==> src/rtl/galetron_pkg.sv <==
// Shared Galetron definitions: opcodes and the default program-counter type.
package galetron_pkg;

    localparam int unsigned PC_WIDTH_DEF = 12;
    localparam int unsigned OP_WIDTH     = 6;

    localparam logic [OP_WIDTH-1:0] OP_CALL = 6'b010111;
    localparam logic [OP_WIDTH-1:0] OP_RET  = 6'b011000;

    typedef logic [PC_WIDTH_DEF-1:0] pc_t;

endpackage : galetron_pkg

==> src/rtl/ras_storage.sv <==
// Return-address storage: DEPTH x PC_WIDTH registers, one synchronous write
// port and one asynchronous read port (driven with sp-1 by the owner).
module ras_storage #(
    parameter int unsigned DEPTH    = 8,
    parameter int unsigned PC_WIDTH = 12,
    parameter int unsigned ADDR_W   = (DEPTH > 1) ? $clog2(DEPTH) : 1
) (
    input  logic                clock,
    input  logic                wr_en_i,
    input  logic [ADDR_W-1:0]   wr_addr_i,
    input  logic [PC_WIDTH-1:0] wr_data_i,
    input  logic [ADDR_W-1:0]   rd_addr_i,
    output logic [PC_WIDTH-1:0] rd_data_o
);

    logic [PC_WIDTH-1:0] mem_q [DEPTH];

    // Write port; contents are not reset since stale entries are never read
    // without a prior push.
    always_ff @(posedge clock) begin
        if (wr_en_i) begin
            mem_q[wr_addr_i] <= wr_data_i;
        end
    end

    // Asynchronous read of the top-of-stack entry.
    always_comb begin
        rd_data_o = mem_q[rd_addr_i];
    end

endmodule : ras_storage

==> src/rtl/return_address_stack.sv <==
// Circular return-address stack: a call pushes program_counter+1, a return
// pops the most recent address as a jump target one cycle later.
module return_address_stack
    import galetron_pkg::*;
#(
    parameter int unsigned DEPTH    = 8,
    parameter int unsigned PC_WIDTH = PC_WIDTH_DEF
) (
    input  logic                clock,
    input  logic                reset,
    input  logic                enable,
    input  logic [5:0]          operation,
    input  logic [PC_WIDTH-1:0] program_counter,
    output logic [PC_WIDTH-1:0] return_address,
    output logic                return_valid,
    output logic                empty,
    output logic                full,
    output logic                overflow,
    output logic                underflow
);

    localparam int unsigned SP_W  = (DEPTH > 1) ? $clog2(DEPTH) : 1;
    localparam int unsigned CNT_W = $clog2(DEPTH + 1);
    localparam logic [CNT_W-1:0] CNT_FULL = CNT_W'(DEPTH);

    logic [SP_W-1:0]     sp_q,    sp_d;
    logic [CNT_W-1:0]    count_q, count_d;
    logic [PC_WIDTH-1:0] ra_q,    ra_d;
    logic                rv_q,    rv_d;
    logic                ovf_q,   ovf_d;
    logic                und_q,   und_d;

    logic                is_call_c;
    logic                is_ret_c;
    logic                push_c;
    logic [SP_W-1:0]     top_idx_c;
    logic [PC_WIDTH-1:0] link_addr_c;
    logic [PC_WIDTH-1:0] top_data_c;

    // Opcode decode and derived push address (wraps at PC_WIDTH).
    always_comb begin
        is_call_c   = enable && (operation == OP_CALL);
        is_ret_c    = enable && (operation == OP_RET);
        push_c      = reset && is_call_c;
        top_idx_c   = sp_q - SP_W'(1);
        link_addr_c = program_counter + PC_WIDTH'(1);
    end

    ras_storage #(
        .DEPTH    (DEPTH),
        .PC_WIDTH (PC_WIDTH),
        .ADDR_W   (SP_W)
    ) u_storage (
        .clock     (clock),
        .wr_en_i   (push_c),
        .wr_addr_i (sp_q),
        .wr_data_i (link_addr_c),
        .rd_addr_i (top_idx_c),
        .rd_data_o (top_data_c)
    );

    // Status decoded from the registered occupancy count.
    always_comb begin
        empty = (count_q == '0);
        full  = (count_q == CNT_FULL);
    end

    // Next-state for pointer, count, return port and sticky flags.
    always_comb begin
        sp_d    = sp_q;
        count_d = count_q;
        ra_d    = ra_q;
        rv_d    = 1'b0;
        ovf_d   = ovf_q;
        und_d   = und_q;

        if (is_call_c) begin
            sp_d = sp_q + SP_W'(1);
            if (full) begin
                ovf_d = 1'b1;
            end else begin
                count_d = count_q + CNT_W'(1);
            end
        end else if (is_ret_c) begin
            if (empty) begin
                ra_d  = '0;
                und_d = 1'b1;
            end else begin
                ra_d    = top_data_c;
                sp_d    = top_idx_c;
                count_d = count_q - CNT_W'(1);
                rv_d    = 1'b1;
            end
        end
    end

    // State registers with synchronous active-low reset.
    always_ff @(posedge clock) begin
        if (!reset) begin
            sp_q    <= '0;
            count_q <= '0;
            ra_q    <= '0;
            rv_q    <= 1'b0;
            ovf_q   <= 1'b0;
            und_q   <= 1'b0;
        end else begin
            sp_q    <= sp_d;
            count_q <= count_d;
            ra_q    <= ra_d;
            rv_q    <= rv_d;
            ovf_q   <= ovf_d;
            und_q   <= und_d;
        end
    end

    // Registered outputs.
    always_comb begin
        return_address = ra_q;
        return_valid   = rv_q;
        overflow       = ovf_q;
        underflow      = und_q;
    end

endmodule : return_address_stack

==> config.mk <==
export PLATFORM = ihp-sg13g2
export DESIGN_NAME = return_address_stack
export DESIGN_NICKNAME = d
export VERILOG_FILES = /design/src/rtl/galetron_pkg.sv /design/src/rtl/ras_storage.sv /design/src/rtl/return_address_stack.sv
export SDC_FILE = /design/constraint.sdc
export NUM_CORES = 1
export LEC_CHECK = 0
export ABC_AREA = 0
export BUFFER_PORTS_ARGS = -buffer_cell sg13g2_buf_4
export CORE_MARGIN = 18
export CORE_UTILIZATION = 35
export DETAILED_ROUTE_END_ITERATION = 16
export GPL_TIMING_DRIVEN = 0
export PLACE_DENSITY = 0.63
export SLEW_MARGIN = 20
export SYNTH_ARGS = -nofsm -noshare
export SYNTH_HDL_FRONTEND = slang
export SYNTH_SLANG_ARGS = --single-unit
==> constraint.sdc <==
create_clock -name clock -period 1.2 [get_ports clock]
set_input_delay 0.18 -clock clock [delete_from_list [all_inputs] [get_ports clock]]
set_output_delay 0.18 -clock clock [all_outputs]
set_load 0.05 [all_outputs]
==> results.json, run 1 <==
{
  "path_class": "reg -> reg",
  "min_period_over_period_pct": 95.9,
  "hp-class": "in -> reg",
  "drcViolationCount": 0,
  "cts-root-buf": "buf_8",
  "setup_tns_ns": 0,
  "synth_area_um2": 10500,
  "synth_top_cell_by_area": "dfrbpq_1",
  "worst_pin_slew_ns": 0.403,
  "chipWidth_um": 209,
  "hpwl_mm": 14.9,
  "cp_data_arrival_time_ns": 1.39,
  "swShare_pct": 15.4,
  "dominantRegCellSynth": "dfrbpq_1",
  "setup_viol": 0,
  "startpoint": "sp_q[1]",
  "worstPathRequired_ns": 1.44,
  "violations": "max-fanout violations",
  "clkSinkCount": 118,
  "irDropWorstVdd_mv": 16.7,
  "cp_max_fo": 8,
  "synth_area_per_cell_um2": 23.3,
  "highest-signal-layer": "Metal4",
  "power_frac_seq_pct": 48.3,
  "grt_usage_pct": 6.40,
  "cts_made_buffers": 49,
  "clockBufferDepth": 3,
  "dieArea_um2": 43800,
  "n_fill_cell": 1600,
  "die_y_um": 209,
  "ys_top_cells_by_count": "dfrbpq_1 (118), mux2_1 (83), nand2_1 (31), o21ai_1 (29), mux4_1 (22)",
  "timing.rr.start": "sp_q[1]",
  "yosysSeqAreaShare_pct": 55.1,
  "initial_core_util_pct": 35.7,
  "yosys-top-cells-area": "dfrbpq_1 (55%), mux2_1 (14%), mux4_1 (8.0%), o21ai_1 (2.5%), nand2_1 (2.1%)",
  "final_util_pct": 49.3,
  "pre_cts_ws_ns": -0.816,
  "worstRegToRegCells": 8,
  "layout.nets": 732,
  "power_frac_clock_pct": 49.6,
  "status": "finished, violations left",
  "internal_power_uw": 9430,
  "p_switching_uw": 1720,
  "dr_wl_metal3_mm": 9.28,
  "yosys.cell_count.top_type": "dfrbpq_1",
  "crit_path_end_kind": "register",
  "ant_nets": 0,
  "numPortBuffers": 36,
  "area_growth_pct": 38.1,
  "via_per_inst": 5.62,
  "cts_max_level": 5,
  "synthDistinctLibCells": 34,
  "rows": 45,
  "fin_crit_ns": 1.15,
  "clk_pin_slew_ns": 0.02,
  "multi_input_area_um2": 4140,
  "tap_cells": 0,
  "wl_mm": 20.9,
  "ys_ff_latch": 118,
  "reg2reg_slack_ns": 0.05,
  "timing.fmax_mhz": 869,
  "cts_tree": "built",
  "grt_pass1_vias": 4195,
  "p_leak_uw": 1.06,
  "metal2_length_mm": 11.3,
  "synth_top_area_share_pct": 55.1,
  "drive_gt1_share_pct": 22.5,
  "antenna_found_initial": 0,
  "critPathLaunchType": "register",
  "grt_pass1_wl_mm": 31.2,
  "slew_violations": 0,
  "fin_skew_ns": 0.00867,
  "cp-endpoint": "u_storage.mem_q[7][9]",
  "vias": 4038,
  "antenna_cells": 0,
  "grt_max_degree": 17,
  "pwr_density_cell_nw_per_um2": 769,
  "drv_fanout": 1,
  "relSlewSlack_pct": 83.9,
  "place_congestion": 0.495,
  "avgRoutedWirePerCell_um": 29.0,
  "synth_cells": 451,
  "core_um2": 29400,
  "grt-ovfl-total": 0,
  "rr_endpoint": "u_storage.mem_q[7][9]",
  "seq_area_um2": 5790,
  "drtIter0Drc": 144,
  "drt-pass1-iter-count": 4,
  "hold_violations": 0,
  "wl_metal4_um": 292,
  "drv_cap": 0,
  "combPwrFrac_pct": 2.0,
  "ys_warn_count": 1,
  "insertion_delay_ns": 0.37,
  "setup_ws_ns": 0.0497,
  "ios": 38,
  "rsz0062_at_grt": "yes"
}
metrics by stage:
stage | hold slack (ns) | total power, µW | std cells | instance area (µm²)
6_report | 0.0798 | 11200 | 719 | 14500
5_1_grt | 0.0580 | 11500 | 719 | 14500
4_1_cts | 0.0597 | 11200 | 691 | 14100
3_5_place_dp | 0.279 | 5640 | 626 | 12100
3_3_place_gp | 0.272 | 5630 | 604 | 11900
2_1_floorplan | 0.260 | 5550 | 568 | 11400
cell type report:
cell class	instances	area share, %
Sequential cell	118	39.9
Tie cell	118	5.91
Multi-Input combinational cell	284	28.5
Buffer	36	5.32
Inverter	9	0.363
Clock buffer	49	10.4
Clock inverter	10	0.376
Timing Repair Buffer	95	9.19
how the worst min path moves through the flow:
stage | slack (ns) | start | cells past startpoint | endpoint
floorplan | 0.26 | u_storage.mem_q[3][0] | 2 | u_storage.mem_q[3][0]
global placement | 0.27 | u_storage.mem_q[6][0] | 2 | u_storage.mem_q[6][0]
detailed placement | 0.28 | underflow | 2 | underflow
CTS | 0.06 | operation[2] | 4 | underflow
global route | 0.06 | operation[0] | 4 | underflow
finish | 0.08 | operation[0] | 4 | underflow
layer usage:
| layer | GRT usage [%] | up-vias |
|---|---|---|
| Metal1 | - | 2140 |
| Metal2 | 15.7 | 1844 |
| Metal3 | 10.5 | 54 |
| Metal4 | 0 | 0 |
| Metal5 | 0 | - |
state kept, by name, summed over array words and instances, names as in the netlist:
signal           count
u_storage.mem_q     96
underflow            1
overflow             1
count_q              4
sp_q                 3
return_address      12
return_valid         1
critical path, stage by stage (launching register included):
cell	delay, ns
dfrbpq_1	0.18
buf_8	0.08
and2_1	0.08
buf_2	0.10
and4_1	0.17
buf_8	0.09
buf_16	0.07
buf_8	0.09
mux2_1	0.16
cell families (layout without fill, tap and decap cells):
family                 after synthesis  after routing  synth area share (%)
AO/OA/AOI/OAI                       53             53                  4.65
XOR/XNOR                            15             15                  2.07
buffers and inverters               48            199                  5.81
flip-flops                         118            118                  55.1
multiplexers                       108            108                  22.9
other                                1            118                0.0691
AND/OR/NAND/NOR                    108            108                  9.44
power by group through the flow:
stage / sequential (µW) / clock, µW / combinational (µW)
after global routing: 5390 / 5820 / 251
after floorplan: 5430 / 0 / 125
after detailed placement: 5430 / 0 / 206
after CTS: 5390 / 5590 / 215
after global placement: 5430 / 0 / 197
final: 5390 / 5540 / 225
what timing repair did:
item                       4_1_cts  5_1_grt
hold endpoints to repair         0        0
setup buffers                    9       28
gates resized for setup         75       19
pin swaps                        5       12
hold buffers                     0        0
setup endpoints to repair       83       65
placed cells by master (no fill, tap or decap), drive strengths merged, types with 8 or more instances in the layout:
cell type | netlist | layout
mux2 | 86 | 86
nand2 | 31 | 31
buf | 39 | 180
tiehi | 1 | 118
xnor2 | 9 | 9
mux4 | 22 | 22
o21ai | 29 | 29
nor2 | 10 | 10
nand3 | 13 | 13
a21oi | 21 | 21
dfrbpq | 118 | 118
and2 | 8 | 8
inv | 9 | 19
nor2b | 22 | 22
(Power assumes the default switching activity.)
==> inputs of run 2 (changes only) <==
- MAX_ROUTING_LAYER: unset -> Metal4
==> results.json, run 2 (synthesis gave the netlist of run 1 again) <==
{
  "antenna_found_initial": 0,
  "place_congestion": 0.612,
  "drv_cap": 0,
  "drv_fanout": 1,
  "ios": 38,
  "vias": 4081,
  "min_path_cells": 4,
  "pre_cts_ws_ns": -0.816,
  "power_frac_clock_pct": 49.7,
  "cts_made_buffers": 49,
  "timing.rr.start": "sp_q[1]",
  "postCtsHoldBufs": 0,
  "violations": "max-fanout violations",
  "stdcell_count": 720,
  "cts_tree": "built",
  "worstPathRequired_ns": 1.45,
  "crit_chain": "buf_8 > and2_1 > buf_2 > and4_1 > buf_8 > buf_16 > buf_8 > mux2_1",
  "drive_gt1_share_pct": 22.4,
  "n_fill_cell": 1595,
  "ant_nets": 0,
  "combPwrFrac_pct": 2.0,
  "grt_pass1_wl_mm": 31.3,
  "multi_input_area_um2": 4140,
  "wl_mm": 20.9,
  "insertion_delay_ns": 0.37,
  "hp-class": "in -> reg",
  "cpMostUsedCell": "buf_8",
  "cp_data_arrival_time_ns": 1.41,
  "swShare_pct": 15.5,
  "cp_max_fo": 8,
  "layout.nets": 733,
  "cts_max_level": 5,
  "area_growth_pct": 38.4,
  "worst_pin_slew_ns": 0.402,
  "rr_endpoint": "u_storage.mem_q[7][5]",
  "largest_reg_flops": 96,
  "relSlewSlack_pct": 84.0,
  "hpwl_mm": 14.9,
  "clkSinkCount": 118,
  "final_common_cell": "tiehi",
  "avgRoutedWirePerCell_um": 29.0,
  "setup_viol": 0,
  "path_class": "reg -> reg",
  "irDropWorstVdd_mv": 16.8,
  "grt_max_degree": 17,
  "reg2reg_slack_ns": 0.04,
  "wl_metal4_um": 355,
  "mostFrequentLayoutCells": "tiehi (118), dfrbpq_1 (114), mux2_1 (83)",
  "hold_end": "underflow",
  "seq_area_um2": 5790,
  "critPathLaunchType": "register",
  "clockBufferDepth": 3,
  "initial_core_util_pct": 35.7,
  "slowest_stage": "and4_1",
  "dieArea_um2": 43800,
  "internal_power_uw": 9430,
  "die_y_um": 209,
  "rows": 45,
  "antenna_cells": 0,
  "tap_cells": 0,
  "cts-root-buf": "buf_8",
  "status": "finished, violations left",
  "numPortBuffers": 36,
  "regMostFlops": "u_storage.mem_q",
  "min_period_over_period_pct": 96.7,
  "pwr_density_cell_nw_per_um2": 768,
  "grt_pass1_vias": 4204,
  "dpl.cell_count": 626,
  "min_from": "operation[2]",
  "grt_usage_pct": 8.91,
  "chipWidth_um": 209,
  "crit_path_end_kind": "register",
  "drtIter0Drc": 166,
  "p_switching_uw": 1720,
  "via_per_inst": 5.67,
  "fin_crit_ns": 1.16,
  "max_stage_delay_ns": 0.19,
  "slew_violations": 0,
  "dr_wl_metal3_mm": 9.25,
  "fin_skew_ns": 0.0101,
  "worstRegToRegCells": 8,
  "p_leak_uw": 1.05,
  "drcViolationCount": 0,
  "hold_violations": 0,
  "grt-ovfl-total": 0,
  "power_frac_seq_pct": 48.3,
  "clk_pin_slew_ns": 0.02,
  "setup_ws_ns": 0.0395,
  "drt-pass1-iter-count": 4,
  "core_um2": 29400,
  "timing.fmax_mhz": 862,
  "metal2_length_mm": 11.3
}
## run 2: cell count changes in the layout (fill, tap and decap cells not counted), sizes merged
| cell | previous run | this run |
|---|---|---|
| buf | 180 | 181 |
## run 2: worst max path at each step
stage                       startpoint                      to  slack, ns  depth (start not counted)
global route              operation[5]   u_storage.mem_q[3][8]      -0.02                         11
floorplan                 operation[5]   u_storage.mem_q[5][8]      -0.02                          7
detailed placement             sp_q[1]      return_address[10]      -0.82                          8
CTS                            sp_q[1]   u_storage.mem_q[7][9]      0.004                          8
global placement    program_counter[2]  u_storage.mem_q[0][11]      -0.62                          6
finish                         sp_q[1]   u_storage.mem_q[7][5]       0.04                          8
## run 2: per-layer routing
layer   global-route usage (%)  up-vias  part of all wire, %
Metal1                       -     2142                    -
Metal2                    16.0     1869                   54
Metal3                    10.3       70                   44
Metal4                       0        0                  1.7
Metal5                       -        -                    0
## run 2: final cells by class
cell class,count,area share (%)
multi-input cells,284,28.5
flip-flops and latches,118,39.8
inverters,9,0.362
clock inverters,10,0.375
repair buffers,96,9.32
plain buffers,36,5.38
clock buffers,49,10.4
tie cells,118,5.89
## run 2: repair_timing
action                                  CTS  global route
endpoints found under the setup margin   83            59
pin swaps                                 5             7
setup buffers                             9            29
gates resized for setup                  75            21
## run 2: per-stage QoR
stage / util [%] / hold slack (ns) / area [µm²] / TNS (ns) / total power [µW]
5_1_grt: 49.4 / 0.0663 / 14500 / -0.0879 / 11500
4_1_cts: 48.0 / 0.0597 / 14100 / 0 / 11200
3_5_place_dp: 41.2 / 0.279 / 12100 / -55.27 / 5640
6_report: 49.4 / 0.0824 / 14500 / 0 / 11200
3_3_place_gp: 40.6 / 0.272 / 11900 / -34.67 / 5630
2_1_floorplan: - / 0.260 / 11400 / -0.906 / 5550
## run 2: power groups by stage
stage,registers [µW],clock network [µW],logic [µW]
floorplan,5430,0,125
global placement,5430,0,197
detailed placement,5430,0,206
CTS,5390,5590,215
global route,5390,5820,251
finish,5390,5540,224
## run 2: worst max-delay path: cells and delay by family, from the launching register on
kind	cells	cell delay (ns)
multiplexers	1	0.16
buffers and inverters	5	0.42
AND/OR/NAND/NOR	2	0.27
flip-flops	1	0.18
==> inputs of run 3 (changes only) <==
- PLACE_DENSITY: 0.63 -> 0.61
- clock period: 1.2 -> 1.22 ns (I/O delays scaled with it)
==> results.json, run 3 (synthesis gave the netlist of run 1 again) <==
{
  "status": "finished, violations left",
  "violations": "max-fanout violations",
  "power_frac_seq_pct": 48.2,
  "drv_fanout": 1,
  "via_per_inst": 5.74,
  "p_switching_uw": 1710,
  "core_um2": 29400,
  "largest_reg_flops": 96,
  "ant_nets": 0,
  "pwr_density_cell_nw_per_um2": 774,
  "area_growth_pct": 35.2,
  "reg2reg_slack_ns": 0.06,
  "swShare_pct": 15.6,
  "multi_input_area_um2": 4130,
  "timing.rr.start": "count_q[2]",
  "cts_made_buffers": 49,
  "worst_pin_slew_ns": 0.390,
  "vias": 3998,
  "drive_gt1_share_pct": 22.4,
  "chipWidth_um": 209,
  "startpoint": "count_q[0]",
  "path_depth": 3,
  "cp-endpoint": "empty",
  "cts_max_level": 5,
  "ios": 38,
  "drv_cap": 0,
  "fin_crit_ns": 1.17,
  "grt_pass1_vias": 4259,
  "combPwrFrac_pct": 2.0,
  "die_y_um": 209,
  "regMostFlops": "u_storage.mem_q",
  "layout.nets": 709,
  "drcViolationCount": 0,
  "wl_metal4_um": 459,
  "relSlewSlack_pct": 84.4,
  "final_util_pct": 48.3,
  "slew_violations": 0,
  "irDropWorstVdd_mv": 6.89,
  "wl_mm": 20.7,
  "mostFrequentLayoutCells": "tiehi (118), dfrbpq_1 (114), mux2_1 (83)",
  "hp-class": "in -> reg",
  "numPortBuffers": 36,
  "antenna_found_initial": 0,
  "drt-pass1-iter-count": 4,
  "dieArea_um2": 43800,
  "slowest_stage": "or4_1",
  "cp_num_buf_inv": 2,
  "critPathLaunchType": "register",
  "grt-ovfl-total": 0,
  "avgRoutedWirePerCell_um": 29.7,
  "crit_chain": "or4_1 > inv_2 > buf_8",
  "insertion_delay_ns": 0.37,
  "final_common_cell": "tiehi",
  "crit_path_end_kind": "primary output",
  "tap_cells": 0,
  "fin_skew_ns": 0.00638,
  "cp_top_family": "simple AND/OR/NAND/NOR gates",
  "hpwl_mm": 14.7,
  "grt_usage_pct": 8.89,
  "cp_data_arrival_time_ns": 0.99,
  "grt_pass1_wl_mm": 31.0,
  "n_fill_cell": 1592,
  "timing.fmax_mhz": 852,
  "internal_power_uw": 9280,
  "hold_violations": 0,
  "path_class": "reg -> out",
  "initial_core_util_pct": 35.7,
  "metal2_length_mm": 11.1,
  "grt_max_degree": 17,
  "pre_cts_ws_ns": -0.747,
  "clk_pin_slew_ns": 0.02,
  "clockBufferDepth": 3,
  "cts_tree": "built",
  "clkSinkCount": 118,
  "drtIter0Drc": 143,
  "power_frac_clock_pct": 49.8,
  "setup_viol": 0,
  "seq_area_um2": 5790,
  "p_leak_uw": 1.07,
  "rr_endpoint": "sp_q[1]",
  "p_total_uw": 11000,
  "setup_ws_ns": 0.0463,
  "place_congestion": 0.617,
  "worstPathRequired_ns": 1.04,
  "antenna_cells": 0,
  "cts-root-buf": "buf_8",
  "dr_wl_metal3_mm": 9.10,
  "cp_max_fo": 7,
  "max_stage_delay_ns": 0.26,
  "min_period_over_period_pct": 96.2,
  "rows": 45,
  "worstRegToRegCells": 6
}
-- run 3: cell count changes in the layout (fill, tap and decap cells not counted) --
cell,delta
buf_8,-4
nor4_1,+1
buf_4,+5
nor4_2,-1
and2_2,+1
and2_1,-1
buf_2,-3
buf_1,-19
buf_16,-3
-- run 3: area by class of cell --
class                      instances  share of cell area, %
buffer                            34                   4.87
clock buffer                      49                   10.6
clock inverter                    10                  0.383
inverter                           9                  0.371
multi-input combinational        284                   29.1
sequential                       118                   40.8
tie                              118                   6.03
timing repair buffer              74                   7.90
-- run 3: metrics by stage --
stage	cell area, µm²	instances	hold WS (ns)	setup TNS (ns)
after CTS	14000	687	0.0885	0
final	14200	696	0.0981	0
after global placement	11900	604	0.272	-35.90
after global routing	14200	696	0.0972	-0.00401
after detailed placement	12100	626	0.276	-57.40
after floorplan	11400	568	0.260	-0.220
-- run 3: how the worst min path moves through the flow --
stage,from,to,slack [ns],cells after the start
final,reset,count_q[1],0.1,4
after floorplan,u_storage.mem_q[3][0],u_storage.mem_q[3][0],0.26,2
after global routing,reset,count_q[1],0.1,4
after global placement,u_storage.mem_q[2][10],u_storage.mem_q[2][10],0.27,2
after detailed placement,u_storage.mem_q[4][0],u_storage.mem_q[4][0],0.28,2
after CTS,reset,count_q[1],0.09,4
-- run 3: power groups by stage --
stage	sequential [µW]	clock (µW)	combinational [µW]
after detailed placement	5340	0	204
final	5300	5470	219
after global routing	5300	5730	244
after global placement	5340	0	194
after CTS	5300	5510	211
after floorplan	5340	0	123
-- run 3: per-layer routing --
metal | up-vias | GRT usage [%] | part of all wire, %
Metal1 | 2093 | - | -
Metal4 | 0 | 0 | 2.2
Metal3 | 56 | 10.1 | 44
Metal2 | 1849 | 16.2 | 54
Metal5 | - | - | 0
-- run 3: timing repair --
| action | CTS | global route |
|---|---|---|
| pin swaps | 5 | 8 |
| setup buffers | 5 | 11 |
| resized for setup | 61 | 23 |
| endpoints found under the hold margin | 0 | 0 |
| endpoints found under the setup margin | 86 | 67 |
| hold buffers | 0 | 0 |
-- run 3: worst min-delay path: cells and delay by family --
family,cells,cell delay [ns]
AO/OA/AOI/OAI,1,0.03
buffers and inverters,1,0.09
AND/OR/NAND/NOR,2,0.12
